### src/rtl/arb_mux_pkg.sv
// Shared types and helpers for the arbitrated registered N:1 mux.
package arb_mux_pkg;

  typedef enum logic {ARB_FIXED = 1'b0, ARB_RR = 1'b1} arb_mode_e;

  // Select width: one bit minimum so a single-input mux still has a port.
  function automatic int unsigned sel_width(input int unsigned n);
    return (n > 1) ? $clog2(n) : 1;
  endfunction

endpackage

### src/rtl/arb_mux_rr_pick.sv
// Combinational grant picker: fixed priority or round-robin from ptr.
// With ARB_MUX_LOCK_EN defined, a held lock forces the grant to lock_idx.
module rr_pick
  import arb_mux_pkg::*;
#(
  parameter int unsigned NUMBER   = 4,
  parameter arb_mode_e   MODE     = ARB_RR,
  parameter int unsigned SELECT_W = sel_width(NUMBER)
) (
  input  logic [NUMBER-1:0]   req,
  input  logic [SELECT_W-1:0] ptr,
`ifdef ARB_MUX_LOCK_EN
  input  logic                lock,
  input  logic [SELECT_W-1:0] lock_idx,
`endif
  output logic [SELECT_W-1:0] gnt_idx,
  output logic                gnt_any
);

  int unsigned start;
  int unsigned idx;

  always_comb begin
    gnt_idx = '0;
    gnt_any = 1'b0;
    idx     = 0;
    start   = (MODE == ARB_RR) ? int'(ptr) : 0;
    for (int unsigned k = 0; k < NUMBER; k++) begin
      idx = (start + k) % NUMBER;
      if (!gnt_any && req[idx]) begin
        gnt_any = 1'b1;
        gnt_idx = SELECT_W'(idx);
      end
    end
`ifdef ARB_MUX_LOCK_EN
    if (lock) begin
      gnt_idx = lock_idx;
      gnt_any = req[lock_idx];
    end
`endif
  end

endmodule

### src/rtl/arb_mux.sv
// Registered, arbitrated N:1 mux with valid/ready on every lane.
// Optional packet lock enabled by defining ARB_MUX_LOCK_EN.
module arb_mux
  import arb_mux_pkg::*;
#(
  parameter int unsigned WIDTH    = 8,
  parameter int unsigned NUMBER   = 4,
  parameter arb_mode_e   MODE     = ARB_RR,
  localparam int unsigned SELECT_W = sel_width(NUMBER)
) (
  input  logic                clk,
  input  logic                reset,
  input  logic [NUMBER-1:0]   in_valid,
  output logic [NUMBER-1:0]   in_ready,
  input  logic [WIDTH-1:0]    in_data [NUMBER],
`ifdef ARB_MUX_LOCK_EN
  input  logic [NUMBER-1:0]   in_last,
  output logic                out_last,
`endif
  output logic                out_valid,
  input  logic                out_ready,
  output logic [WIDTH-1:0]    out_data,
  output logic [SELECT_W-1:0] out_sel
);

  logic                out_valid_q, out_valid_d;
  logic [WIDTH-1:0]    out_data_q,  out_data_d;
  logic [SELECT_W-1:0] out_sel_q,   out_sel_d;
  logic [SELECT_W-1:0] rr_ptr_q,    rr_ptr_d;
  logic [SELECT_W-1:0] gnt_idx;
  logic                gnt_any;
  logic                load;
  logic                xfer;
  logic                adv_ptr;
`ifdef ARB_MUX_LOCK_EN
  logic                locked_q,   locked_d;
  logic [SELECT_W-1:0] lock_idx_q, lock_idx_d;
  logic                out_last_q, out_last_d;
`endif

  rr_pick #(
    .NUMBER   (NUMBER),
    .MODE     (MODE),
    .SELECT_W (SELECT_W)
  ) u_pick (
    .req      (in_valid),
    .ptr      (rr_ptr_q),
`ifdef ARB_MUX_LOCK_EN
    .lock     (locked_q),
    .lock_idx (lock_idx_q),
`endif
    .gnt_idx  (gnt_idx),
    .gnt_any  (gnt_any)
  );

  assign load = !out_valid_q || out_ready;
  assign xfer = load && gnt_any;

`ifdef ARB_MUX_LOCK_EN
  assign adv_ptr = xfer && in_last[gnt_idx];
`else
  assign adv_ptr = xfer;
`endif

  always_comb begin
    in_ready = '0;
    if (load && (|in_valid)) begin
      in_ready[gnt_idx] = 1'b1;
    end
  end

  // Output stage update and pointer advance; FIXED mode keeps the pointer at 0.
  always_comb begin
    out_valid_d = out_valid_q;
    out_data_d  = out_data_q;
    out_sel_d   = out_sel_q;
    rr_ptr_d    = rr_ptr_q;
`ifdef ARB_MUX_LOCK_EN
    locked_d    = locked_q;
    lock_idx_d  = lock_idx_q;
    out_last_d  = out_last_q;
`endif
    if (load) begin
      out_valid_d = xfer;
      if (xfer) begin
        out_data_d = in_data[gnt_idx];
        out_sel_d  = gnt_idx;
`ifdef ARB_MUX_LOCK_EN
        out_last_d = in_last[gnt_idx];
        locked_d   = !in_last[gnt_idx];
        lock_idx_d = gnt_idx;
`endif
      end
    end
    if (adv_ptr && (MODE == ARB_RR)) begin
      rr_ptr_d = (gnt_idx == SELECT_W'(NUMBER - 1)) ? '0 : gnt_idx + SELECT_W'(1);
    end
  end

  always_ff @(posedge clk or posedge reset) begin
    if (reset) begin
      out_valid_q <= 1'b0;
      out_data_q  <= '0;
      out_sel_q   <= '0;
      rr_ptr_q    <= '0;
`ifdef ARB_MUX_LOCK_EN
      locked_q    <= 1'b0;
      lock_idx_q  <= '0;
      out_last_q  <= 1'b0;
`endif
    end else begin
      out_valid_q <= out_valid_d;
      out_data_q  <= out_data_d;
      out_sel_q   <= out_sel_d;
      rr_ptr_q    <= rr_ptr_d;
`ifdef ARB_MUX_LOCK_EN
      locked_q    <= locked_d;
      lock_idx_q  <= lock_idx_d;
      out_last_q  <= out_last_d;
`endif
    end
  end

  assign out_valid = out_valid_q;
  assign out_data  = out_data_q;
  assign out_sel   = out_sel_q;
`ifdef ARB_MUX_LOCK_EN
  assign out_last  = out_last_q;
`endif

endmodule
### config.mk
export PLATFORM = ihp-sg13g2
export DESIGN_NAME = arb_mux
export DESIGN_NICKNAME = d
export VERILOG_FILES = /design/src/rtl/arb_mux_pkg.sv /design/src/rtl/arb_mux_rr_pick.sv /design/src/rtl/arb_mux.sv
export SDC_FILE = /design/constraint.sdc
export NUM_CORES = 1
export LEC_CHECK = 0
export BUFFER_PORTS_ARGS = -buffer_cell sg13g2_buf_2
export CAP_MARGIN = 0
export CORE_AREA = 25 25 88 91
export DETAILED_ROUTE_END_ITERATION = 16
export DIE_AREA = 0 0 113 116
export PLACE_DENSITY = 0.83
export SYNTH_ARGS = -nofsm -noshare
export SYNTH_HDL_FRONTEND = slang
export SYNTH_SLANG_ARGS = --single-unit
### constraint.sdc
create_clock -name clk -period 2.1 [get_ports clk]
set_input_delay 0.21 -clock clk [delete_from_list [all_inputs] [get_ports clk]]
set_output_delay 0.21 -clock clk [all_outputs]
set_load 0.03 [all_outputs]
==> Word level (Yosys, flattened, before mapping) <==
Index checks and enable logic that the tools add are counted.
{ "totals": {"rom_bits": 0, "latch_bits": 0, "regBits": 13, "mem_bits_rw": 0, "output_inout_bits": 15, "mem_count": 0, "elab_cells": 53, "input_bits": 39} }
{ "classes": {"multipliers": 0, "reduce_logical": 13, "shift": 0, "addsub": 4, "bitwise_logic": 1, "muxes": 23, "n_eq_ne": 1, "div_mod_pow": 0, "magnitude_cmp": 7} }
{ "ops": {"columns": ["op", "count"], "rows": [
  ["$bmux 8 s2", 1],
  ["$mux 8", 2],
  ["$lt 2x3->1 const B", 5],
  ["$mux 2", 5],
  ["$mux 1", 9],
  ["$bmux 1 s2", 4],
  ["$logic_and 1x1->1", 6],
  ["$add 2x1->2 const B", 2],
  ["$add 2x2->2 const B", 2],
  ["$logic_not 1->1", 4],
  ["$mux 4", 1],
  ["$reduce_or 4->1", 1],
  ["$ge 3x3->1 const B", 1],
  ["$not 2->3", 1],
  ["$demux 1 s2", 1],
  ["$eq 2x2->1 const B", 1],
  ["$ge 2x1->1 const B", 1],
  ["$reduce_and 2->1", 1],
  ["$logic_or 1x1->1", 1]
]} }

==> Logic depth before layout (Yosys ltp) <==
Gate-level depths: netlist (run 1).
{ "logic_depth": {"word_depth": 17, "mapped_depth": 7, "depth_no_buf": 5} }

==> Cells and area by module <==
From an unflattened synthesis (run 1), not the netlist that was laid out.
{ "hier_totals": {"hier_cells": 64, "hier_area_um2": 1489.6} }
{ "modules_own_cells": {"columns": ["module", "n_inst", "seq_area_each_um2", "area_each_um2", "cells_each"], "rows": [
  ["arb_mux", 1, 636.9, 1353.5, 50],
  ["rr_pick", 1, 0.0, 136.1, 14]
]} }

==> Least setup slack after synthesis (run 1) <==
No wires, ideal clock.
{ "synth_timing": {"kind": "reg2out", "start": "register out_valid_q (netlist: out_valid)", "end": "output in_ready[1]", "n_path_buf": 1, "t_required_ns": 1.890, "path_slack_ns": 0.935, "stages_incl_launch_ff": 6, "t_arrival_ns": 0.955, "cell_sequence": "dfrbpq_1 -> nor2b_1 -> nor2_2 -> nand4_1 -> buf_2 -> nor2_1"} }
{ "synth_via": {"elab_chain_len": 4} }
{ "synth_rtl": {"columns": ["item", "line_no", "source"], "rows": [
  ["start, declared", "arb_mux.sv:26", "logic out_valid_q, out_valid_d;"],
  ["start signal, assigned", "arb_mux.sv:112", "out_valid_q <= out_valid_d;"],
  ["$logic_not 1->1", "arb_mux.sv:56", "assign load = !out_valid_q || out_ready;"],
  ["$logic_or 1x1->1", "arb_mux.sv:56", null],
  ["$logic_and 1x1->1", "arb_mux.sv:67", "if (load && (|in_valid)) begin"],
  ["$mux 4", "arb_mux.sv:67", null],
  ["end, declared", "arb_mux.sv:14", "output logic [NUMBER-1:0] in_ready,"]
]} }
Every way passes these cells.

==> Worst setup path in the final report (run 1) <==
{ "layout_timing": {"start": "register rr_ptr_q[1]", "end": "register out_data_q[0] (netlist: out_data[0])"} }
{ "layout_via": {"elab_chain_len": 16, "word_cells_on_any_way": 31, "classes_between": "add/sub: 3; mux: 19; bitwise: 1; reduce/logical: 8"} }
{ "layout_rtl": {"columns": ["item", "line_no", "source"], "rows": [
  ["start, declared", "arb_mux.sv:29", "logic [SELECT_W-1:0] rr_ptr_q, rr_ptr_d;"],
  ["start signal, assigned", "arb_mux.sv:115", "rr_ptr_q <= rr_ptr_d;"],
  ["parallel branches: the longest is 16 deep, another holds $add 2x1->2", null, null],
  ["end signal, assigned", "arb_mux.sv:113", "out_data_q <= out_data_d;"],
  ["end, declared", "arb_mux.sv:27", "logic [WIDTH-1:0] out_data_q, out_data_d;"]
]} }
Parallel ways; which one is timed is not known. The select of a mux whose other input is x is not followed.
A chain may end at the register's enable or synchronous reset.

==> out/qor.csv, run 1 <==
stage,metric,value,unit
status,status,"finished, final reports clean",
sta,Setup Viol. Count Final,0,
worst_hold_path,class of the worst hold path,in2reg,
sta,Fmax,650,MHz
sta,Max Slew Vio Count,0,
yosys,sequential share of the synthesized area,33.8,%
setup_path,CP cell instances,nand2_1 > a221oi_1 > buf_1 > buf_1 > nand3b_1 > a21oi_1 > or3_1,
yosys,Syn Inst Count,125,
sta,final setup TNS,0,ps
place,final RePlAce weighted congestion,0.517,
cts,maximum clock insertion buffer count,2,
setup_path,cells on worst reg2reg path,7,
yosys,synthesized area,0.00188,mm²
global_route,first-pass GRT wire length,7260,µm
floorplanning,die area,0.0131,mm²
finish,Register Area,637,µm²
finish,multi-input logic area,0.00104,mm²
setup_path,crit-path most repeated cell,buf_1,
detailed_routing,wire per inst,26.3,µm
cts,postcts setup bufs,0,
floorplanning,# IOs,54,
floorplanning,die height,116,µm
setup_path,WP data arrival,1590,ps
sta,Worst Tran Pin Value,360,ps
sta,final hold violations,0,
detailed_routing,Routed Antenna Nets,0,
finish,fill cell count,249,
place,IO buf count,53,
cts,Root Driver,buf_2,
global_route,vias in the first global route,1075,
finish,ant diodes,0,
global_route,Overflow after GRT,0,
sta,max-fanout violation count,0,
setup_path,Reg2Reg Launch Point,rr_ptr_q[1]$_DFFE_PP0P_,
floorplanning,n_taps,0,
detailed_routing,DRC viols,0,
finish,area growth from synthesis to layout,23.4,%
detailed_routing,Initial DRT Pass Iterations,4,
power,Peak VDD IR,1330,µV
finish,"most common cell after layout, fill and taps aside",buf_2,
detailed_routing,via count,1089,
worst_hold_path,Cells on Worst Hold Path,3,
yosys,#FFs+latches synth,13,
yosys,Mapped Nets,164,
cts,Skew-Pair Late Insertion Delay,160,ps
cts,post-CTS sizing,0,
setup_path,crit path kind,reg2reg,
finish,fin area,0.00232,mm²
sta,worst rel slew slack,85.6,%
place,DP Wirelength,4220,µm
cts,cts bufs inserted,3,
detailed_routing,drt total wl,4840,µm
power,Pwr Density,428,mW/mm²
yosys,Avg Inst Size Synth,15.1,µm²
setup_path,R2R setup slack,560,ps
cts,CTS H-tree depth,1,
job,Max Cap Violations,0,
sta,final clock skew,0.249,ps
yosys,Yosys cell types,26,
global_route,initial antenna violation count,0,
cts,clock sinks,13,
setup_path,CP Max Fanout,8,
setup_path,Crit path max-delay family,buffers and inverters,
setup_path,crit path capture type,flip-flop,
floorplanning,FP Rows,17,
cts,CTS tree,done,
sta,RSZ-0062 raised after global routing,no,
power,Pleak,114,nW
floorplanning,Initial Utilization,46.9,%
setup_path,Max stage delay on crit path,330,ps
setup_path,Worst R2R End,out_data[0]$_DFFE_PP0P_,
detailed_routing,WL Metal4,89,µm
detailed_routing,drt initial violations,118,
global_route,Global Route Usage Sum,4.96,%
worst_hold_path,hold path start,out_ready,
finish,layout net count,224,
place,Post-DP Area,0.00229,mm²
setup_path,slowest library cell on the worst path,a221oi_1,
cts,Post-CTS Hold Fix Bufs,0,
detailed_routing,DR WL Metal3,1860,µm
sta,Final min period,1540,ps
floorplanning,die width,113,µm
detailed_routing,vias per inst,5.92,
finish,share of post-route cells with drive strength above 1,32.6,%
detailed_routing,DRT Metal2 WL,2890,µm
cts,"CTS clk-pin slew, worst paths",70,ps
worst_hold_path,Hold EP,out_valid$_DFFE_PP0P_,
floorplanning,core area,0.00401,mm²
setup_path,startpoint types,flip-flop,
finish,most used cells in the layout excluding fill and tap cells,"56 x buf_2, 19 x o21ai_1, 16 x nand3b_1",
global_route,largest net degree at the start of global routing,9,
setup_path,CP bufs+invs,2,
yosys,Yosys warning total,1,
sta,fin crit share,73.2,%
setup_path,Worst EP required,2150,ps
-- through the flow --
step	total power [mW]	utilization, %	cells	hold slack [ps]	setup WS, ps
floorplan	0.808	-	125	311	935
global placement	0.917	57.1	180	292	627
global route	1.05	57.9	184	256	458
CTS	1.00	57.9	184	260	573
detailed placement	0.933	57.1	180	300	562
finish	0.995	57.9	184	263	562
-- synth_stat cells --
library cell  count  area share [%]
a21oi_1           8             3.9
nand2b_2          1            0.77
nor2b_1           3             1.4
xor2_1            1            0.77
nor2_1            3             1.2
nor2_2            1            0.58
o21ai_1          19             9.2
or3_1             8             5.4
nor4_2            1             1.2
nand3b_1         16              11
mux2_1            2             1.9
nand2b_1          2            0.96
or2_1             2            0.96
nand2_1           4             1.5
a21oi_2           1            0.77
and2_1            9             4.3
nand4_1           1            0.58
dfrbpq_1         13              34
buf_8             3             3.8
buf_4             4             3.1
buf_2             5             2.4
inv_1             5             1.4
nand3_1           1            0.48
a21o_1            2             1.4
nor3_1            1            0.48
a221oi_1          9             6.9
-- sequential cells by signal, indices dropped and copies added (netlist names) --
name / flops
rr_ptr_q: 2
out_sel: 2
out_data: 8
out_valid: 1
-- tightest hold or removal path, delay by kind of cell --
family,cells,cell delay (ps)
buffers and inverters,1,50
AND/OR/NAND/NOR,2,130
-- cell type report --
cell class	count	share of cell area, %
multi-input combinational	95	44.9
inverter	5	1.17
sequential	13	27.4
timing repair buffer	67	25.1
clock buffer	3	1.17
clock inverter	1	0.234
-- power breakdown --
group          switching (mW)  internal (mW)  total (mW)
combinational           0.255          0.187       0.442
clock                  0.0431         0.0300      0.0732
sequential             0.0342          0.445       0.479
-- cells by family after synthesis --
| logic type | share of synthesized area (%) |
|---|---|
| xor+xnor | 0.771 |
| buf+inv | 10.7 |
| mux | 1.93 |
| simple gates | 30.7 |
| flops | 33.8 |
| compound gates | 22.1 |
-- layer usage --
| layer | share of wire [%] | GRT usage [%] |
|---|---|---|
| Metal2 | 60 | 14.1 |
| Metal3 | 38 | 6.55 |
| Metal4 | 1.8 | 0 |
| Metal5 | 0 | 0 |
-- worst max-delay path by stage --
stage               slack (ps)                    start                      end  depth (start not counted)
floorplan                  930    out_valid$_DFFE_PP0P_              in_ready[1]                          5
global placement           630              in_valid[2]  out_data[1]$_DFFE_PP0P_                          8
detailed placement         560              in_valid[2]  out_data[0]$_DFFE_PP0P_                          8
CTS                        570  rr_ptr_q[1]$_DFFE_PP0P_  out_data[0]$_DFFE_PP0P_                          7
global route               460  rr_ptr_q[1]$_DFFE_PP0P_  out_data[1]$_DFFE_PP0P_                          7
finish                     560  rr_ptr_q[1]$_DFFE_PP0P_  out_data[0]$_DFFE_PP0P_                          7
(Power assumes the default switching activity.)
==> run 2, diff against run 1 <==
Settings changed: ABC_AREA from default to 1, CORE_AREA 25 25 88 91 to default, CORE_MARGIN from default to 25, CORE_UTILIZATION from default to 50, DIE_AREA 0 0 113 116 to default, PLACE_DENSITY 0.83 to 0.84.
Clock period 2.1 ns to 1.5 ns, I/O delays scaled along.
==> run 2 against run 1 <==
Net effect:
- the flow now finishes with violations (negative setup slack)
- first-iteration DRC count shrank 0.85%
- clock skew grew 6.5 ps
- critical path depth increased by 5
- worst hold slack got worse by 78 ps
- sequential share of layout area fell by 5.6 points
- core utilization rose by 17 points
- worst setup slack worse by 660 ps
- register-to-register slack worse by 570 ps
- wire length grew 28%
==> out/qor.csv, run 2 <==
stage,metric,value,unit
sta,Max Slew Vio Count,0,
yosys,top area cells in the synthesized netlist,"dfrbpq_1 30%, nand2_1 13%, nand3_1 13%",
setup_path,WP data arrival,1450,ps
setup_path,Worst EP required,1350,ps
sta,RSZ-0062 raised after global routing,yes,
finish,fill cell count,203,
finish,"most common cell after layout, fill and taps aside",buf_2,
detailed_routing,Initial DRT Pass Iterations,4,
detailed_routing,wire per inst,23.9,µm
sta,Setup Viol. Count Final,7,
setup_path,cells on worst reg2reg path,14,
detailed_routing,via count,1408,
setup_path,Critical Path Start,rr_ptr_q[0]$_DFFE_PP0P_,
sta,max-fanout violation count,0,
finish,layout net count,300,
detailed_routing,DRT Metal2 WL,3180,µm
yosys,ys flop type,dfrbpq_1,
setup_path,crit path kind,reg2out,
cts,CTS H-tree depth,1,
detailed_routing,WL Metal4,272,µm
yosys,share of Yosys cell area claimed by the top area cell type,30.3,%
floorplanning,die area,0.0132,mm²
setup_path,Max stage delay on crit path,230,ps
setup_path,CP Max Fanout,3,
setup_path,R2R setup slack,-10,ps
global_route,vias in the first global route,1441,
yosys,Yosys warning total,1,
setup_path,Crit path max-delay family,simple AND/OR/NAND/NOR gates,
setup_path,Worst R2R End,out_data[1]$_DFFE_PP0P_,
global_route,routing usage on Metal4,0.184,%
detailed_routing,drt total wl,6200,µm
detailed_routing,DRC viols,0,
sta,final clock skew,6.70,ps
sta,Min Hold Slack,185,ps
sta,worst rel slew slack,90.4,%
place,IO buf count,53,
sta,fin crit share,106,%
cts,CTS tree,done,
setup_path,Reg2Reg Launch Point,rr_ptr_q[0]$_DFFE_PP0P_,
global_route,first-pass GRT wire length,8920,µm
yosys,Avg Inst Size Synth,11.8,µm²
global_route,Metal2 Use GR,14.5,%
job,Max Cap Violations,0,
setup_path,slowest library cell on the worst path,dfrbpq_2,
yosys,Syn Inst Count,178,
finish,most used cells in the layout excluding fill and tap cells,"56 x buf_2, 29 x nand3_1, 24 x buf_1",
floorplanning,Initial Utilization,54.1,%
global_route,Overflow after GRT,0,
worst_hold_path,class of the worst hold path,in2reg,
detailed_routing,DR WL Metal3,2750,µm
global_route,grt Metal3 use,10.4,%
worst_hold_path,hold path start,out_ready,
floorplanning,core area,0.00389,mm²
finish,number of flip-flops in the largest register,8,
cts,maximum clock insertion buffer count,2,
cts,cts bufs inserted,3,
floorplanning,n_taps,0,
worst_hold_path,Cells on Worst Hold Path,3,
detailed_routing,vias per inst,5.42,
yosys,#FFs+latches synth,13,
setup_path,startpoint types,flip-flop,
finish,ant diodes,0,
cts,Skew-Pair Late Insertion Delay,180,ps
setup_path,CP cell instances,buf_1 > xnor2_1 > nand2_1 > inv_1 > nor2_2 > nand2_2 > nand3_1 > nand2_2 > buf_1 > nand2_2 > nor2_2 > buf_8,
sta,Worst Tran Pin Value,240,ps
status,status,finished with violations,
detailed_routing,drt initial violations,117,
detailed_routing,Routed Antenna Nets,0,
worst_hold_path,Hold EP,out_valid$_DFFE_PP0P_,
cts,"CTS clk-pin slew, worst paths",80,ps
global_route,initial antenna violation count,0,
place,DP Wirelength,4600,µm
setup_path,crit path capture type,output pin,
yosys,Mapped Nets,217,
floorplanning,die width,115,µm
yosys,Yosys cell types,21,
setup_path,CP bufs+invs,4,
sta,Fmax,626,MHz
cts,clock sinks,13,
status,failing checks,negative setup slack,
setup_path,crit-path most repeated cell,nand2_2,
floorplanning,# IOs,54,
global_route,Global Route Usage Sum,6.14,%
yosys,sequential share of the synthesized area,30.3,%
floorplanning,die height,115,µm
yosys,leading area contributor after synthesis,dfrbpq_1,
sta,final hold violations,0,
yosys,synthesized area,0.00210,mm²
global_route,gr busiest metal,Metal2,
cts,Root Driver,buf_2,
finish,share of post-route cells with drive strength above 1,40.0,%
sta,Final min period,1600,ps
yosys,Commonest cells post-synth,"39 x nand2_1, 29 x nand3_1, 25 x nor2_1, 14 x inv_1, 14 x nor2b_1",
global_route,largest net degree at the start of global routing,9,
place,final RePlAce weighted congestion,0.571,
yosys,top-count cell post-synth,nand2_1,
sta,final worst slack,-97.1,ps
finish,area growth from synthesis to layout,39.4,%
floorplanning,FP Rows,16,
[run 2: timing repair]
item / CTS / global route
pin swaps: 5 / 14
cloned: 0 / 0
hold buffers: 0 / 0
endpoints found under the hold margin: 0 / 0
resized for setup: 15 / 27
setup endpoints to repair: 5 / 15
setup buffers: 8 / 10
[run 2: how the worst max path moves through the flow]
| stage | end | slack, ps | depth (start not counted) |
|---|---|---|---|
| floorplan | rr_ptr_q[1]$_DFFE_PP0P_ | 120 | 14 |
| detailed placement | out_data[1]$_DFFE_PP0P_ | 30 | 15 |
| CTS | in_ready[0] | -30 | 12 |
| global route | in_ready[2] | -220 | 12 |
| finish | in_ready[2] | -100 | 12 |
| global placement | out_data[1]$_DFFE_PP0P_ | 50 | 15 |
[run 2: layer usage]
layer   up-vias  part of all wire (%)
Metal5        -                     0
Metal4        0                   4.4
Metal3       33                    44
Metal2      627                    51
Metal1      748                     -
[run 2: final cells by class]
type	count	area, µm²	share of cell area (%)
Timing Repair Buffer	85	835	28.5
Clock buffer	3	27.2	0.928
Inverter	15	98.0	3.34
Sequential cell	13	640	21.8
Clock inverter	1	5.44	0.186
Multi-Input combinational cell	143	1330	45.2
[run 2: stage by stage]
| stage | setup TNS [ps] | utilization (%) | instance area, µm² | std cells | setup slack (ps) |
|---|---|---|---|---|---|
| after floorplan | 0 | - | 2100 | 178 | 123 |
| after global placement | 0 | 67.1 | 2610 | 242 | 46.8 |
| after detailed placement | 0 | 67.1 | 2610 | 242 | 26.7 |
| after CTS | -60.2 | 71.2 | 2770 | 253 | -29.6 |
| after global routing | -1770 | 75.4 | 2930 | 260 | -222 |
| final | -303 | 75.4 | 2930 | 260 | -97.1 |
[run 2: worst register-to-register path, stage by stage (launching register included)]
cell and delay [ps]:
dfrbpq_2 230, buf_1 80, xnor2_1 160, nand2_1 140, inv_1 60, nor2_2 50, nand2_2 40, nand3_1 90
nand2_2 80, buf_8 100, buf_1 130, nand3_1 90, nand3_1 60, nor2b_1 40, nor2_1 40
[run 2: kinds of logic (layout without fill, tap and decap cells)]
| group | count (synthesis) | count (layout) | synth area share, % |
|---|---|---|---|
| flip-flops | 13 | 13 | 30.3 |
| AO/OA/AOI/OAI | 12 | 12 | 5.52 |
| XOR/XNOR | 2 | 2 | 1.38 |
| buffers and inverters | 22 | 104 | 11.8 |
| AND/OR/NAND/NOR | 129 | 129 | 51.0 |
Power of run 2 is not shown: default switching activity piles up to over one toggle a cycle in this logic, so the estimate is an artifact.
==> run 3, diff against run 2 <==
Settings changed: CORE_UTILIZATION 50 to 51, CTS_BUF_LIST from default to sg13g2_buf_2 sg13g2_buf_4 sg13g2_buf_8, PLACE_DENSITY 0.84 to 0.85, SKIP_CTS_REPAIR_TIMING from default to 1.
==> run 3 against run 2 <==
Net effect:
- the run still ends with negative setup slack unresolved
- critical path type unchanged
- wire length is 6.3% higher
- first-iteration DRC count is 49% higher
- via count is 8.4% higher
- die area is 1.1% lower
==> out/qor.csv, run 3 (synthesis results as in run 2) <==
stage,metric,value,unit
sta,Fmax,617,MHz
place,IO buf count,53,
floorplanning,die width,114,µm
detailed_routing,drt total wl,6600,µm
global_route,Overflow after GRT,0,
sta,Worst Tran Pin Value,227,ps
sta,final worst slack,-120,ps
cts,"CTS clk-pin slew, worst paths",80,ps
sta,fin crit share,108,%
place,final RePlAce weighted congestion,0.592,
cts,clock sinks,13,
setup_path,CP bufs+invs,4,
floorplanning,die height,114,µm
floorplanning,die area,0.0130,mm²
sta,Max Slew Vio Count,0,
finish,Layout Cells excl Fill,262,
finish,layout net count,302,
status,failing checks,negative setup slack,
cts,Skew-Pair Late Insertion Delay,170,ps
sta,RSZ-0062 raised after global routing,yes,
setup_path,WP data arrival,1470,ps
detailed_routing,via count,1526,
detailed_routing,Initial DRT Pass Iterations,4,
setup_path,crit-path most repeated cell,nand2_2,
detailed_routing,drt initial violations,174,
detailed_routing,wire per inst,25.2,µm
detailed_routing,Routed Antenna Nets,0,
setup_path,Worst EP required,1350,ps
job,Max Cap Violations,0,
global_route,vias in the first global route,1398,
global_route,gr busiest metal,Metal2,
worst_hold_path,class of the worst hold path,in2reg,
setup_path,slowest library cell on the worst path,dfrbpq_2,
setup_path,startpoint types,flip-flop,
detailed_routing,vias per inst,5.82,
finish,number of flip-flops in the largest register,8,
setup_path,CP cell instances,buf_2 > xnor2_1 > nor2_2 > o21ai_1 > nand2_2 > inv_2 > nand2_2 > buf_8 > nor3_2 > buf_4,
sta,final hold violations,0,
sta,max-fanout violation count,0,
global_route,grt Metal3 use,10.2,%
global_route,largest net degree at the start of global routing,9,
setup_path,crit path kind,reg2out,
sta,final clock skew,3.94,ps
global_route,routing usage on Metal4,0,%
sta,Setup Viol. Count Final,12,
finish,share of post-route cells with drive strength above 1,43.1,%
global_route,initial antenna violation count,0,
global_route,Global Route Usage Sum,5.81,%
floorplanning,FP Rows,16,
finish,area growth from synthesis to layout,41.8,%
setup_path,CP Max Fanout,4,
setup_path,crit path capture type,output pin,
floorplanning,# IOs,54,
global_route,Metal2 Use GR,13.3,%
sta,worst rel slew slack,90.9,%
floorplanning,n_taps,0,
cts,Root Driver,buf_2,
floorplanning,core area,0.00383,mm²
finish,"most common cell after layout, fill and taps aside",buf_2,
cts,CTS tree,done,
detailed_routing,DRC viols,0,
setup_path,Crit path max-delay family,simple AND/OR/NAND/NOR gates,
floorplanning,Initial Utilization,54.9,%
place,DP Wirelength,4580,µm
sta,Final min period,1620,ps
finish,most used cells in the layout excluding fill and tap cells,"58 x buf_2, 29 x nand3_1, 26 x nand2_1",
cts,cts bufs inserted,3,
cts,maximum clock insertion buffer count,2,
cts,CTS H-tree depth,1,
finish,ant diodes,0,
place,Inst Count DP,237,
setup_path,Max stage delay on crit path,220,ps
status,status,finished with violations,
global_route,first-pass GRT wire length,8300,µm
[run 3: through the flow]
stage / hold WS [ps] / TNS [ps] / util, % / cell area, µm² / worst slack, ps
finish: 207 / -1220 / 77.8 / 2980 / -120
global route: 196 / -2480 / 77.8 / 2980 / -220
CTS: 200 / -393 / 68.0 / 2610 / -134
detailed placement: 284 / 0 / 67.2 / 2570 / 62.3
global placement: 278 / 0 / 67.2 / 2570 / 111
floorplan: 308 / 0 / - / 2100 / 123
[run 3: final timing paths]
path	depth (start not counted)	end	start	slack, ps
setup / recovery	10	in_ready[0]	rr_ptr_q[0]$_DFFE_PP0P_	-120
hold / removal	3	out_valid$_DFFE_PP0P_	out_ready	210
setup reg to reg	13	out_data[3]$_DFFE_PP0P_	rr_ptr_q[0]$_DFFE_PP0P_	-110
hold reg to reg	2	out_sel[1]$_DFFE_PP0P_	out_sel[1]$_DFFE_PP0P_	310
max in group asynchronous	3	out_data[3]$_DFFE_PP0P_	reset	900
min in group asynchronous	2	rr_ptr_q[0]$_DFFE_PP0P_	reset	330
[run 3: final cells by class]
type | count | area, µm²
clock buffer | 3 | 27.2
clock inverter | 1 | 5.44
inverter | 15 | 107
fill | 166 | 851
timing repair buffer | 87 | 853
multi-input combinational | 143 | 1350
sequential | 13 | 640
[run 3: tightest hold or removal path, stage by stage]
cell	delay [ps]
buf_2	50
inv_1	50
a21o_1	110
[run 3: metal layers]
| metal | wire length, µm | part of all wire, % | up-vias |
|---|---|---|---|
| Metal5 | 0 | 0 | - |
| Metal4 | 685 | 10 | 0 |
| Metal3 | 2890 | 44 | 83 |
| Metal2 | 3020 | 46 | 691 |
| Metal1 | - | - | 752 |
Power of run 3 is left out for the same reason.
